===== config.mk =====
export PLATFORM = asap7
export DESIGN_NAME = core_sequencer_flat
export DESIGN_NICKNAME = d
export VERILOG_FILES = /design/src/rtl/core_sequencer_if.sv /design/src/rtl/core_sequencer.sv /design/src/flat_wrapper.sv
export SDC_FILE = /design/constraint.sdc
export NUM_CORES = 1
export LEC_CHECK = 0
export BUFFER_PORTS_ARGS = -buffer_cell BUFx2_ASAP7_75t_R
export CORE_MARGIN = 2
export CORE_UTILIZATION = 51
export CORNER = BC
export CTS_CLUSTER_SIZE = 40
export DETAILED_ROUTE_END_ITERATION = 10
export MAX_ROUTING_LAYER = M5
export PLACE_DENSITY = 0.8
export SYNTH_ARGS = -nofsm -noshare
export SYNTH_HDL_FRONTEND = slang
export SYNTH_SLANG_ARGS = --single-unit

===== constraint.sdc =====
# times in ps, capacitances in fF
create_clock -name clk -period 360 [get_ports clk]
set_input_delay 36 -clock clk [delete_from_list [all_inputs] [get_ports clk]]
set_output_delay 36 -clock clk [all_outputs]
set_load 2 [all_outputs]

===== src/rtl/core_sequencer_if.sv =====
// Shared memory bus between the sequencer (master) and the memory system (slave).
interface core_sequencer_if;
    logic        mem_req_o;
    logic        mem_we_o;
    logic [31:0] mem_addr_o;
    logic        mem_ack_i;
    logic [31:0] mem_rdata_i;

    modport master (
        output mem_req_o, mem_we_o, mem_addr_o,
        input  mem_ack_i, mem_rdata_i
    );

    modport slave (
        input  mem_req_o, mem_we_o, mem_addr_o,
        output mem_ack_i, mem_rdata_i
    );
endinterface


===== src/rtl/core_sequencer.sv =====
// Multi-cycle instruction sequencer: fetch, execute, optional memory access, writeback.
// Drives one shared memory port and qualifies the external decoder's results.
module core_sequencer #(
    parameter logic [31:0] RESET_PC = 32'h00000000
) (
    input  logic              clk,
    input  logic              reset_i,
    core_sequencer_if.master  mem,
    output logic [31:0]       instr_o,
    output logic              decode_en_o,
    input  logic [1:0]        next_pc_sel_i,
    input  logic [31:0]       addr_i,
    input  logic              d_we_i,
    input  logic              reg_in_en_i,
    output logic              reg_we_o,
    output logic [31:0]       mdr_o,
    output logic [31:0]       pc_o,
    output logic [31:0]       instret_o,
    output logic              halt_o
);
    typedef enum logic [2:0] {
        S_FETCH,
        S_EXECUTE,
        S_MEMORY,
        S_WRITEBACK,
        S_HALT
    } state_e;

    localparam logic [6:0] OP_LOAD   = 7'b0000011;
    localparam logic [6:0] OP_STORE  = 7'b0100011;
    localparam logic [6:0] OP_SYSTEM = 7'b1110011;

    state_e      state_q, state_d;
    logic [31:0] pc_q, pc_d;
    logic [31:0] instr_q, instr_d;
    logic [31:0] mdr_q, mdr_d;
    logic [31:0] instret_q, instret_d;

    logic        req, we, dec_en, rf_we;
    logic [31:0] addr;
    logic [6:0]  opcode;

    assign opcode = instr_q[6:0];

    always_ff @(posedge clk) begin
        if (reset_i) begin
            state_q   <= S_FETCH;
            pc_q      <= RESET_PC;
            instr_q   <= '0;
            mdr_q     <= '0;
            instret_q <= '0;
        end else begin
            state_q   <= state_d;
            pc_q      <= pc_d;
            instr_q   <= instr_d;
            mdr_q     <= mdr_d;
            instret_q <= instret_d;
        end
    end

    always_comb begin
        state_d   = state_q;
        pc_d      = pc_q;
        instr_d   = instr_q;
        mdr_d     = mdr_q;
        instret_d = instret_q;
        req       = 1'b0;
        we        = 1'b0;
        addr      = '0;
        dec_en    = 1'b0;
        rf_we     = 1'b0;

        case (state_q)
            S_FETCH: begin
                if (pc_q[1:0] != 2'b00) begin
                    state_d = S_HALT;
                end else begin
                    req  = 1'b1;
                    addr = pc_q;
                    if (mem.mem_ack_i) begin
                        instr_d = mem.mem_rdata_i;
                        state_d = S_EXECUTE;
                    end
                end
            end
            S_EXECUTE: begin
                dec_en = 1'b1;
                if (instr_q[1:0] != 2'b11 || opcode == OP_SYSTEM) begin
                    state_d = S_HALT;
                end else if (opcode == OP_LOAD || opcode == OP_STORE) begin
                    state_d = S_MEMORY;
                end else begin
                    state_d = S_WRITEBACK;
                end
            end
            S_MEMORY: begin
                dec_en = 1'b1;
                req    = 1'b1;
                addr   = addr_i;
                we     = d_we_i;
                if (mem.mem_ack_i) begin
                    if (opcode == OP_LOAD) begin
                        mdr_d = mem.mem_rdata_i;
                    end
                    state_d = S_WRITEBACK;
                end
            end
            S_WRITEBACK: begin
                dec_en    = 1'b1;
                rf_we     = reg_in_en_i;
                instret_d = instret_q + 32'd1;
                case (next_pc_sel_i)
                    2'b01:   pc_d = pc_q + addr_i;
                    2'b11:   pc_d = addr_i;
                    default: pc_d = pc_q + 32'd4;
                endcase
                state_d = S_FETCH;
            end
            default: begin
                state_d = S_HALT;
            end
        endcase

        // Strobes stay quiet for the whole reset cycle, whatever state is being overridden.
        if (reset_i) begin
            req    = 1'b0;
            we     = 1'b0;
            dec_en = 1'b0;
            rf_we  = 1'b0;
        end
    end

    assign mem.mem_req_o  = req;
    assign mem.mem_we_o   = we;
    assign mem.mem_addr_o = addr;
    assign decode_en_o    = dec_en;
    assign reg_we_o       = rf_we;
    assign instr_o        = instr_q;
    assign mdr_o          = mdr_q;
    assign pc_o           = pc_q;
    assign instret_o      = instret_q;
    assign halt_o         = (state_q == S_HALT);

endmodule


===== src/flat_wrapper.sv =====
// flat-port wrapper written by rule: the top's interface ports become plain ports
module core_sequencer_flat 
#(
    parameter logic [31:0] RESET_PC = 32'h00000000
)
  (clk, reset_i, instr_o, decode_en_o, next_pc_sel_i, addr_i, d_we_i, reg_in_en_i, reg_we_o, mdr_o, pc_o, instret_o, halt_o, mem_mem_req_o, mem_mem_we_o, mem_mem_addr_o, mem_mem_ack_i, mem_mem_rdata_i);
  core_sequencer_if mem_i ();
  input  logic clk;
  input  logic reset_i;
  output logic [31:0] instr_o;
  output logic decode_en_o;
  input  logic [1:0] next_pc_sel_i;
  input  logic [31:0] addr_i;
  input  logic d_we_i;
  input  logic reg_in_en_i;
  output logic reg_we_o;
  output logic [31:0] mdr_o;
  output logic [31:0] pc_o;
  output logic [31:0] instret_o;
  output logic halt_o;
  output wire logic [$bits(mem_i.mem_req_o)-1:0] mem_mem_req_o;
  output wire logic [$bits(mem_i.mem_we_o)-1:0] mem_mem_we_o;
  output wire logic [$bits(mem_i.mem_addr_o)-1:0] mem_mem_addr_o;
  input wire logic [$bits(mem_i.mem_ack_i)-1:0] mem_mem_ack_i;
  input wire logic [$bits(mem_i.mem_rdata_i)-1:0] mem_mem_rdata_i;
  assign mem_mem_req_o = mem_i.mem_req_o;
  assign mem_mem_we_o = mem_i.mem_we_o;
  assign mem_mem_addr_o = mem_i.mem_addr_o;
  assign mem_i.mem_ack_i = mem_mem_ack_i;
  assign mem_i.mem_rdata_i = mem_mem_rdata_i;
  core_sequencer #(.RESET_PC(RESET_PC)) u_core (.clk(clk), .reset_i(reset_i), .mem(mem_i), .instr_o(instr_o), .decode_en_o(decode_en_o), .next_pc_sel_i(next_pc_sel_i), .addr_i(addr_i), .d_we_i(d_we_i), .reg_in_en_i(reg_in_en_i), .reg_we_o(reg_we_o), .mdr_o(mdr_o), .pc_o(pc_o), .instret_o(instret_o), .halt_o(halt_o));
endmodule

======== Word-level counts from Yosys, hierarchy flattened ========
Index checks and enable logic that the tools add are counted.
word-level totals
  register bits after elaboration ......... 131
  bits of input ports ..................... 71
  word-level logic and storage cells ...... 47
cells by class
  $add $sub $neg .......................... 3
  equality and inequality tests ........... 12
  multiplexer cells ....................... 18
  bitwise logic cells ..................... 1
  reductions and logical operators ........ 8
operators by type and width
  cell                                                             count
  32-bit case mux with 2 select lines                              2
  32-bit by 1-bit adder with 32-bit output, second input constant  1
  32-bit by 3-bit adder with 32-bit output, second input constant  1
  32-bit adder                                                     1
  32-bit 2-to-1 mux                                                1
  3-bit 2-to-1 mux                                                 4
  3-bit case mux with 4 select lines                               1
  1-bit 2-to-1 mux                                                 9
  7-bit by 2-bit == test with 1-bit output, second input constant  1
  7-bit by 6-bit == test with 1-bit output, second input constant  1
  7-bit == test, second input constant                             1
  3-bit by 2-bit == test with 1-bit output, second input constant  2
  3-bit AND reduction                                              2
  2-bit != test, second input constant                             2
  3-bit by 1-bit == test with 1-bit output, second input constant  1
  3-bit == test, second input constant                             1
  3-bit zero test                                                  1
  3-bit by 2-bit != test with 1-bit output, second input constant  1
  3-bit OR reduction                                               1
  2-bit by 1-bit == test with 1-bit output, second input constant  1
  2-bit == test, second input constant                             1
  1-bit logical OR                                                 2
  1-bit case mux with 2 select lines                               1
  2-bit AND reduction                                              1
  2 further kinds                                                  2

======== Depth between registers and ports, before layout ========
Gate-level depths: netlist (run 1).
  depth after elaboration ................. 5
  mapped depth ............................ 13
  depth with buffers taken out ............ 13

======== Least setup slack after synthesis (run 1) ========
No wires, ideal clock.
  kind .................................... register -> register
  start ................................... register u_core.instret_q[3], in the netlist u_core.instret_o[3]
  end ..................................... register u_core.instret_q[30], in the netlist u_core.instret_o[30]
  setup time .............................. 15.3 ps
  data arrival time ....................... 357.8 ps
  required time ........................... 344.7 ps
  setup slack ............................. -13.1 ps
  stages on the path, launching flop included .. 11
  cells stage by stage .................... DFFHQNx1 > OR4x1 > OR4x2 > OR5x1 > OR3x2 > OR4x2 > OR5x1 > OR4x2 > OR3x4 > NAND2x1 > AND3x1
between the ends
  longest elaborated chain between the ends .. 1
ends and longest elaborated chain
  item                                      line                   text
  start, declared                           core_sequencer.sv:37   logic [31:0] instret_q, instret_d;
  start signal, assigned                    core_sequencer.sv:57   instret_q <= instret_d;
  32-bit by 1-bit adder with 32-bit output  core_sequencer.sv:111  instret_d = instret_q + 32'd1;
No other way between the ends.
A chain may end at the register's enable or synchronous reset.

======== Final worst setup path (run 1) ========
  start ................................... register u_core.pc_q[0], in the netlist u_core.pc_o[0]
  end ..................................... register u_core.pc_q[24], in the netlist u_core.pc_o[24]
between the ends
  longest elaborated chain between the ends .. 2
  elaborated cells on any way between the ends .. 3
  classes of those cells .................. 2 x add/sub; 1 x mux
ends and longest elaborated chain
  item                                                                      line                                          text
  start, declared                                                           core_sequencer.sv:34                          logic [31:0] pc_q, pc_d;
  start signal, assigned                                                    core_sequencer.sv:54                          pc_q <= pc_d;
  32-bit by 3-bit adder with 32-bit output or 32-bit adder (tied branches)  core_sequencer.sv:115, core_sequencer.sv:113
  32-bit case mux with 2 select lines (*)                                   core_sequencer.sv:112                         case (next_pc_sel_i)
Mark *: on every way between the ends. The rest lies on a longest branch, timed or not.

==> reports/qor.yml, run 1 <==
clk_pin_slew_ps: 13
yosys.area.top_type: "DFFHQNx1"
synth_seq_cells: 131
ys_seq_area_frac: 0.289
grt-ovfl-total: 0
dieWidth_um: 20.1
synth_top_cell_area_share: 0.289
irDropWorstVdd_mv: 5.91
grt_usage: 0.134
power_leakage_nw: 116
htree_levels: 4
cts_setup_buffers: 0
port_buffers: 235
hpwl_um: 2690
cap_violations: 0
vias: 11332
antenna_cells: 0
ios: 236
cts_buffer_depth: 2
startpoint_type: "flop"
grt_pass1_wl_um: 5440
fin_crit_sh: 0.960
end_kind: "flop"
clock.fmax_ghz: 2.89
routed_wl_um: 3590
period_minus_slack_ps: 346
clk_latency_ps: 67
firstDrtPassIters: 4
ys.flop_type: "DFFHQNx1"
relSlewSlack: 0.486
clock-sinks: 131
ys_async_sr_fraction: 0
drive_gt1_frac: 0.514
start_util: 0.517
rrSetupSlack_ps: 14
numCtsBuffers: 17
hp-class: "input pin to flop"
arrival_ps: 409
die_h_um: 20.1
synthDistinctLibCells: 36
path_class: "flop to flop"
synth.top_cells.by_area: "DFFHQNx1, OA211x2, XNOR2x2, AO21x1, INVx1"
clock_skew_ps: 8.09
drt_iter0_markers: 370
ys_warn_count: 1
cts_tree: "done"
rows: 59
required_ps: 423
stdcell_count: 1479
postSynthAreaPerCell_um2: 0.121
rsz0062_at_grt: "no"
total_power_mw: 1.41
place_congestion: 0.659
clockRootBuffer: "BUFx4"
cellPowerDensity_nw_per_um2: 8800
routedWlPerCell_um: 2.43
place_inst: 1410
synthCells: 1089
area_growth_pct: 21.2
ant_nets: 0
worstPathMaxFanout: 5
syn-cell-area_um2: 132
tightest_slew_ps: 165
drc: 0
grt_start_max_net_pins: 75
dieArea_um2: 404
timing.final.hold_violations: 0
avgViaCountPerCell: 7.66
first_global_vias: 10217
status: "finished, final reports clean"
nets: 1420
synthesis.nets: 1161
setup_viol: 0
core_area_um2: 255
drv_slew: 0
==> registers in the layout (all words and copies together), names as in the netlist <==
| name | count |
|---|---|
| u_core.instret_o | 32 |
| u_core.instr_o | 32 |
| u_core.state_q | 3 |
| u_core.mdr_o | 32 |
| u_core.pc_o | 32 |
==> per-layer routing <==
metal	wire, um	part of all wire	vias to the layer above	track usage
M1	-	-	4366	-
M2	1310	0.37	5916	0.234
M3	1640	0.46	865	0.198
M4	444	0.12	185	0.0371
M5	192	0.053	0	0.0340
M6	0	0	0	-
M7	0	0	-	-
==> worst paths after layout <==
path              cells past startpoint            startpoint                   end
hold reg to reg                       2  u_core.instret_o[13]  u_core.instret_o[14]
setup reg to reg                     13        u_core.pc_o[0]       u_core.pc_o[24]
setup / recovery                     13        u_core.pc_o[0]       u_core.pc_o[24]
hold / removal                        3   mem_mem_rdata_i[12]    u_core.instr_o[12]
==> power by group <==
group | internal, mW | leakage, nW | switching (mW)
sequential | 0.568 | 21.5 | 0.00551
clock | 0.337 | 5.03 | 0.294
combinational | 0.0964 | 89.9 | 0.109
==> area by class of cell <==
cell class	count	area, um2
clock buffer	18	3.81
multi-input combinational	742	82.4
clock inverter	14	2.67
tap	118	3.44
sequential	131	38.2
inverter	148	6.49
fill	1329	95.4
timing repair buffer	308	23.0
==> stage by stage <==
step                hold WS (ps)  setup slack (ps)  TNS (ps)  area [um2]  utilization
finish                      3.05              14.5         0         160        0.627
global route               0.366             0.998         0         160        0.627
CTS                        0.360              12.2         0         160        0.626
floorplan                   43.3             -7.12     -13.0         132            -
global placement            47.8              15.9         0         151        0.591
detailed placement          48.2              12.6         0         151        0.591
==> worst max-delay path, stage by stage, from the launching register on <==
cell,delay [ps]
DFFHQNx1,44
INVx1,16
AND2x2,20
FAx1,22
INVx1,18
MAJx2,25
MAJx2,23
AO21x1,21
AO32x1,32
AOI211x1,16
OA31x2,26
XNOR2x2,26
OR4x1,25
OA211x2,26
==> cells in the final DEF, fill, tap and decap left out, types with 34 or more instances in the layout <==
cell type  netlist  final
BUFx2           68    272
INVx1          148    147
DFFHQNx1       131    131
AO21x1         122    122
OA211x2        112    112
AND2x2          69     69
XNOR2x2         67     67
AND3x1          49     49
AO22x1          41     41
BUFx3            0     35
OR3x1           34     34
==> cells in the mapped netlist (7+ instances only) <==
cell	count
INVx1	148
DFFHQNx1	131
AO21x1	122
OA211x2	112
AND2x2	69
BUFx2	68
XNOR2x2	67
AND3x1	49
AO22x1	41
OR3x1	34
NAND2x1	29
OA21x2	29
OR2x2	25
AO221x1	21
MAJx2	19
OAI21x1	18
XOR2x2	16
OR4x1	15
NOR2x1	10
AOI21x1	9
OR5x1	8
AO32x1	7
==> kinds of logic after synthesis <==
kind of cell,Yosys count,synth area share
xor gates and xnor gates,85,0.103
buffers and inverters,216,0.0866
adders and majority gates,20,0.0204
and+or+nand+nor,262,0.182
AOI/OAI and AO/OA,375,0.318
DFF,131,0.289
==> timing repair <==
action	CTS	global route
hold buffers	35	2
resized for setup	0	0
endpoints found under the hold margin	70	2
setup endpoints to repair	0	0
(Power assumes the default switching activity.)
==> inputs of run 2 (changes only) <==
CTS_BUF_LIST = BUFx4_ASAP7_75t_R   (was not set)
==> run 2 against run 1 <==
Fmax shrank 1.3%. First-iteration DRC count shrank 0.27%. Worst setup slack lost 4.4 ps. Critical path type unchanged. Largest power group is now registers.
==> reports/qor.yml, run 2 (synthesis results as in run 1) <==
status: "finished, final reports clean"
rsz0062_at_grt: "no"
core_area_um2: 255  # unchanged
cellPowerDensity_nw_per_um2: 7600  # -14%
ios: 236  # unchanged
r2r_cells: 9  # -4
tightest_slew_ps: 169  # +4.88 ps
dr_wl_m3_um: 1650  # +0.18%
startpoint_type: "flop"
drv_slew: 0  # unchanged
route.m4.wl_um: 428  # -3.6%
power_leakage_nw: 114  # -2.1%
grt_usage: 0.134  # about the same
rows: 59  # unchanged
htree_levels: 4  # unchanged
pre_cts_slack_ps: 12.6  # unchanged
end_kind: "flop"
hpwl_um: 2690  # unchanged
nets: 1416  # -0.28%
rrSetupSlack_ps: 10  # -4 ps
required_ps: 404  # -19 ps
firstDrtPassIters: 4  # unchanged
die_h_um: 20.1  # unchanged
place_congestion: 0.659  # unchanged
numCtsBuffers: 17  # unchanged
dieWidth_um: 20.1  # unchanged
first_global_vias: 10218  # +0.0098%
hp-class: "input pin to flop"
fillCellCount: 1355  # +2.0%
antenna_cells: 0  # unchanged
clock-sinks: 131  # unchanged
drt_iter0_markers: 369  # -0.27%
period_minus_slack_ps: 350  # +4.39 ps
most-common-layout-cells: "BUFx2, INVx1, DFFHQNx1, AO21x1, OA211x2"
mostFrequentLayoutCell: "BUFx2"
setup_slack_ps: 10.1  # -4.39 ps
start_util: 0.517  # unchanged
avgViaCountPerCell: 7.66  # about the same
grt_start_max_net_pins: 75  # unchanged
wl_m2_um: 1330  # +1.4%
cap_violations: 0  # unchanged
relSlewSlack: 0.471  # -0.0152
r2r-start: "u_core.pc_o[5]"
area_growth_pct: 19.5
timing.final.hold_violations: 0  # unchanged
clk_pin_slew_ps: 21  # +8 ps
hold_start: "addr_i[29]"
dieArea_um2: 404  # unchanged
regArea_um2: 38.2  # unchanged
drive_gt1_frac: 0.513  # -0.00143
hold_path_depth: 3  # unchanged
whs_endpoint: "u_core.pc_o[29]"
multi_input_area_um2: 82.4  # unchanged
routed_wl_um: 3600  # about the same
irDropWorstVdd_mv: 4.04  # -32%
worstPathMaxFanout: 8  # +3
clk_latency_ps: 57  # -9 ps
r2r_end: "u_core.pc_o[31]"
clock.fmax_ghz: 2.86  # -1.3%
routedWlPerCell_um: 2.44  # +0.33%
vias: 11301  # -0.27%
grt-ovfl-total: 0  # unchanged
clock_skew_ps: 4.56  # -3.53 ps
path_class: "flop to flop"
grt_pass1_wl_um: 5440  # -0.13%
port_buffers: 235  # unchanged
fin_util: 0.618  # -0.00890
fin_crit_sh: 0.972  # +0.0122
ant_nets: 0  # unchanged
cts_setup_buffers: 0  # unchanged
drc: 0  # unchanged
clockRootBuffer: "BUFx4"
cts_buffer_depth: 2  # unchanged
cts_tree: "done"
setup_viol: 0  # unchanged
arrival_ps: 394  # -15 ps
highest_layer: "M5"
## run 2: per-stage QoR
step | std cells | power [mW] | hold WS [ps] | area, um2 | setup TNS, ps
2_1_floorplan | 1089 | 0.729 | 43.3 | 132 | -13.0
3_3_place_gp | 1410 | 0.784 | 47.8 | 151 | 0
3_5_place_dp | 1410 | 0.786 | 48.2 | 151 | 0
4_1_cts | 1475 | 1.20 | 1.50 | 158 | 0
5_1_grt | 1475 | 1.23 | 1.46 | 158 | 0
6_report | 1475 | 1.20 | 3.51 | 158 | 0
## run 2: metal layers
layer	vias to the layer above	global-route usage
M7	-	-
M6	0	-
M5	0	0.0344
M4	172	0.0391
M3	804	0.198
M2	5967	0.232
M1	4358	-
## run 2: how the worst max path moves through the flow
stage | from | to | slack, ps | cells past startpoint
6_report | u_core.pc_o[5] | u_core.pc_o[31] | 10 | 9
5_1_grt | u_core.pc_o[5] | u_core.pc_o[31] | 2 | 9
4_1_cts | u_core.pc_o[5] | u_core.pc_o[31] | 11 | 9
3_5_place_dp | u_core.pc_o[0] | u_core.pc_o[24] | 13 | 13
3_3_place_gp | u_core.instret_o[1] | u_core.instret_o[30] | 16 | 10
2_1_floorplan | u_core.instret_o[0] | u_core.instret_o[30] | -7 | 10
## run 2: critical path: stages (launching register included)
cell	delay (ps)
DFFHQNx1	40
OR5x1	38
OR5x1	37
OR4x1	44
OR3x1	40
OR5x1	45
OR3x1	30
OA211x2	30
AO22x1	19
AOI211x1	11
## run 2: layout make-up
type | count | share of cell area
Clock buffer | 17 | 0.0110
Inverter | 148 | 0.0411
Clock inverter | 15 | 0.0175
Timing Repair Buffer | 304 | 0.144
Multi-Input combinational cell | 742 | 0.522
Sequential cell | 131 | 0.242
Tap cell | 118 | 0.0218
## run 2: repair_timing
action / 4_1_cts / 5_1_grt
hold endpoints to repair: 65 / 0
resized for setup: 0 / 0
hold buffers: 33 / 0
## run 2: power breakdown
group / leakage (nW) / internal [mW] / switching (mW) / total (mW)
clock: 2.73 / 0.153 / 0.273 / 0.426
combinational: 89.8 / 0.0956 / 0.108 / 0.204
sequential: 21.5 / 0.564 / 0.00543 / 0.569
total: 114 / 0.812 / 0.387 / 1.20
==> inputs of run 3 (changes only) <==
CORE_UTILIZATION = 27   (was 51)
PLACE_DENSITY = not set   (was 0.8)
==> run 3 against run 2 <==
Power fell by 4.3%. Sequential share of layout area rose by 0.085 points. Hold slack improved by 4.1 ps. Critical path type unchanged. Largest cell class unchanged.
==> reports/qor.yml, run 3 (synthesis results as in run 1) <==
hpwl_um: 3100  # +15%
timing.final.hold_violations: 0  # unchanged
numCtsBuffers: 17  # unchanged
avgViaCountPerCell: 7.55  # -1.4%
switchingPower_uw: 339  # -12%
r2r-start: "u_core.pc_o[0]"
drv_slew: 0  # unchanged
stdcell_count: 1516  # +2.8%
setup_tns_ps: 0  # unchanged
drive_gt1_frac: 0.512  # -0.00108
dieWidth_um: 26.1  # +30%
end_kind: "flop"
cap_violations: 0  # unchanged
vias: 11450  # +1.3%
first_global_vias: 10348  # +1.3%
clock.fmax_ghz: 2.87  # +0.47%
p_int_uw: 808  # -0.47%
clock-sinks: 131  # unchanged
hold_start: "addr_i[31]"
arrival_ps: 406  # +12 ps
cts_hold_buf: 34  # +3.0%
grt_pass1_wl_um: 5940  # +9.2%
irDropWorstVdd_mv: 3.45  # -15%
nets: 1414  # -0.14%
rsz0062_at_grt: "no"
startpoint_type: "flop"
power_switching_share: 0.296  # -0.0271
firstDrtPassIters: 4  # unchanged
place_congestion: 0.639  # -3.1%
required_ps: 417  # +13 ps
mostFrequentLayoutCell: "BUFx2"
setup_slack_ps: 11.7  # +1.64 ps
grt-ovfl-total: 0  # unchanged
status: "finished, final reports clean"
combPwrFrac: 0.180  # +0.010
core_area_um2: 482  # +89%
startpoint: "u_core.pc_o[0]"
path_class: "flop to flop"
port_buffers: 235  # unchanged
clockRootBuffer: "BUFx4"
cellPowerDensity_nw_per_um2: 7300  # -4.0%
routed_wl_um: 4080  # +14%
dieArea_um2: 682  # +69%
cts_setup_buffers: 0  # unchanged
tightest_slew_ps: 180  # +10.1 ps
hold_ws_ps: 7.57  # +4.06 ps
worstPathMaxFanout: 5  # -3
ios: 236  # unchanged
drt_iter0_markers: 239  # -35%
drc: 0  # unchanged
cts_resized: 0  # unchanged
start_util: 0.274  # -0.243
relSlewSlack: 0.439  # -0.0317
setup_viol: 0  # unchanged
placed_area_um2: 152  # +0.68%
seqPwrFrac: 0.498  # +0.023
clock_skew_ps: 4.23  # -0.331 ps
ant_nets: 0  # unchanged
hp-class: "input pin to flop"
grt_start_max_net_pins: 37  # -51%
htree_levels: 4  # unchanged
grt_usage: 0.0916  # -0.0424
power_leakage_nw: 113  # -1.1%
area_growth_pct: 19.1
rows: 81  # +37%
place_inst: 1451  # +2.9%
clkPwrFrac: 0.323  # -0.032
fin_crit_sh: 0.967  # -0.00455
antenna_cells: 0  # unchanged
period_minus_slack_ps: 348  # -1.64 ps
routedWlPerCell_um: 2.69  # +11%
clk_latency_ps: 60  # +2 ps
most-common-layout-cells: "BUFx2, INVx1, DFFHQNx1, AO21x1, OA211x2"
cts_tree: "done"
die_h_um: 26.1  # +30%
cts_buffer_depth: 2  # unchanged
stdcell_area_um2: 157  # -0.35%
pre_cts_slack_ps: 8.91  # -3.73 ps
clk_pin_slew_ps: 18  # -3 ps
[run 3: cell types whose count changed in the layout (fill, tap and decap cells not counted), sizes merged]
cell	previous run	this run
CKINVDC	5	0
BUF	321	322
INV	158	159
[run 3: area by class of cell]
class                      instances  area (um2)
tap                              162        4.72
multi-input combinational        742        82.4
inverter                         148        6.49
fill                            2279         325
timing repair buffer             302        22.6
clock inverter                    11       0.802
sequential                       131        38.2
clock buffer                      20        2.04
[run 3: worst max-delay path: stages, from the launching register on]
cell	delay, ps
DFFHQNx1	45
INVx1	16
AND2x2	20
FAx1	23
INVx1	19
MAJx2	26
MAJx2	22
AO21x1	21
AO32x1	32
AOI211x1	16
OA31x2	25
XNOR2x2	26
OR4x1	26
OA211x2	26
[run 3: worst paths after layout]
kind                                to  slack [ps]  cells past startpoint
setup / recovery       u_core.pc_o[24]          12                     13
hold / removal         u_core.pc_o[31]           8                      3
setup reg to reg       u_core.pc_o[24]          12                     13
hold reg to reg   u_core.instret_o[17]          49                      2
[run 3: power groups by stage]
stage | combinational (mW) | sequential, mW | clock [mW]
detailed placement | 0.199 | 0.591 | 0
global route | 0.216 | 0.571 | 0.396
finish | 0.206 | 0.571 | 0.370
global placement | 0.199 | 0.591 | 0
CTS | 0.208 | 0.571 | 0.377
floorplan | 0.138 | 0.591 | 0
[run 3: metrics by stage]
step	power, mW	util
after floorplan	0.729	-
after global placement	0.790	0.315
after detailed placement	0.790	0.315
after CTS	1.16	0.326
after global routing	1.18	0.326
final	1.15	0.326
[run 3: routing by layer]
layer  wire length (um)  track usage  up-vias
M2                 1610        0.156     6190
M3                 1830        0.132      729
M4                  412       0.0293      179
M1                    -            -     4352
M7                    0            -        -
M5                  227       0.0278        0
M6                    0            -        0
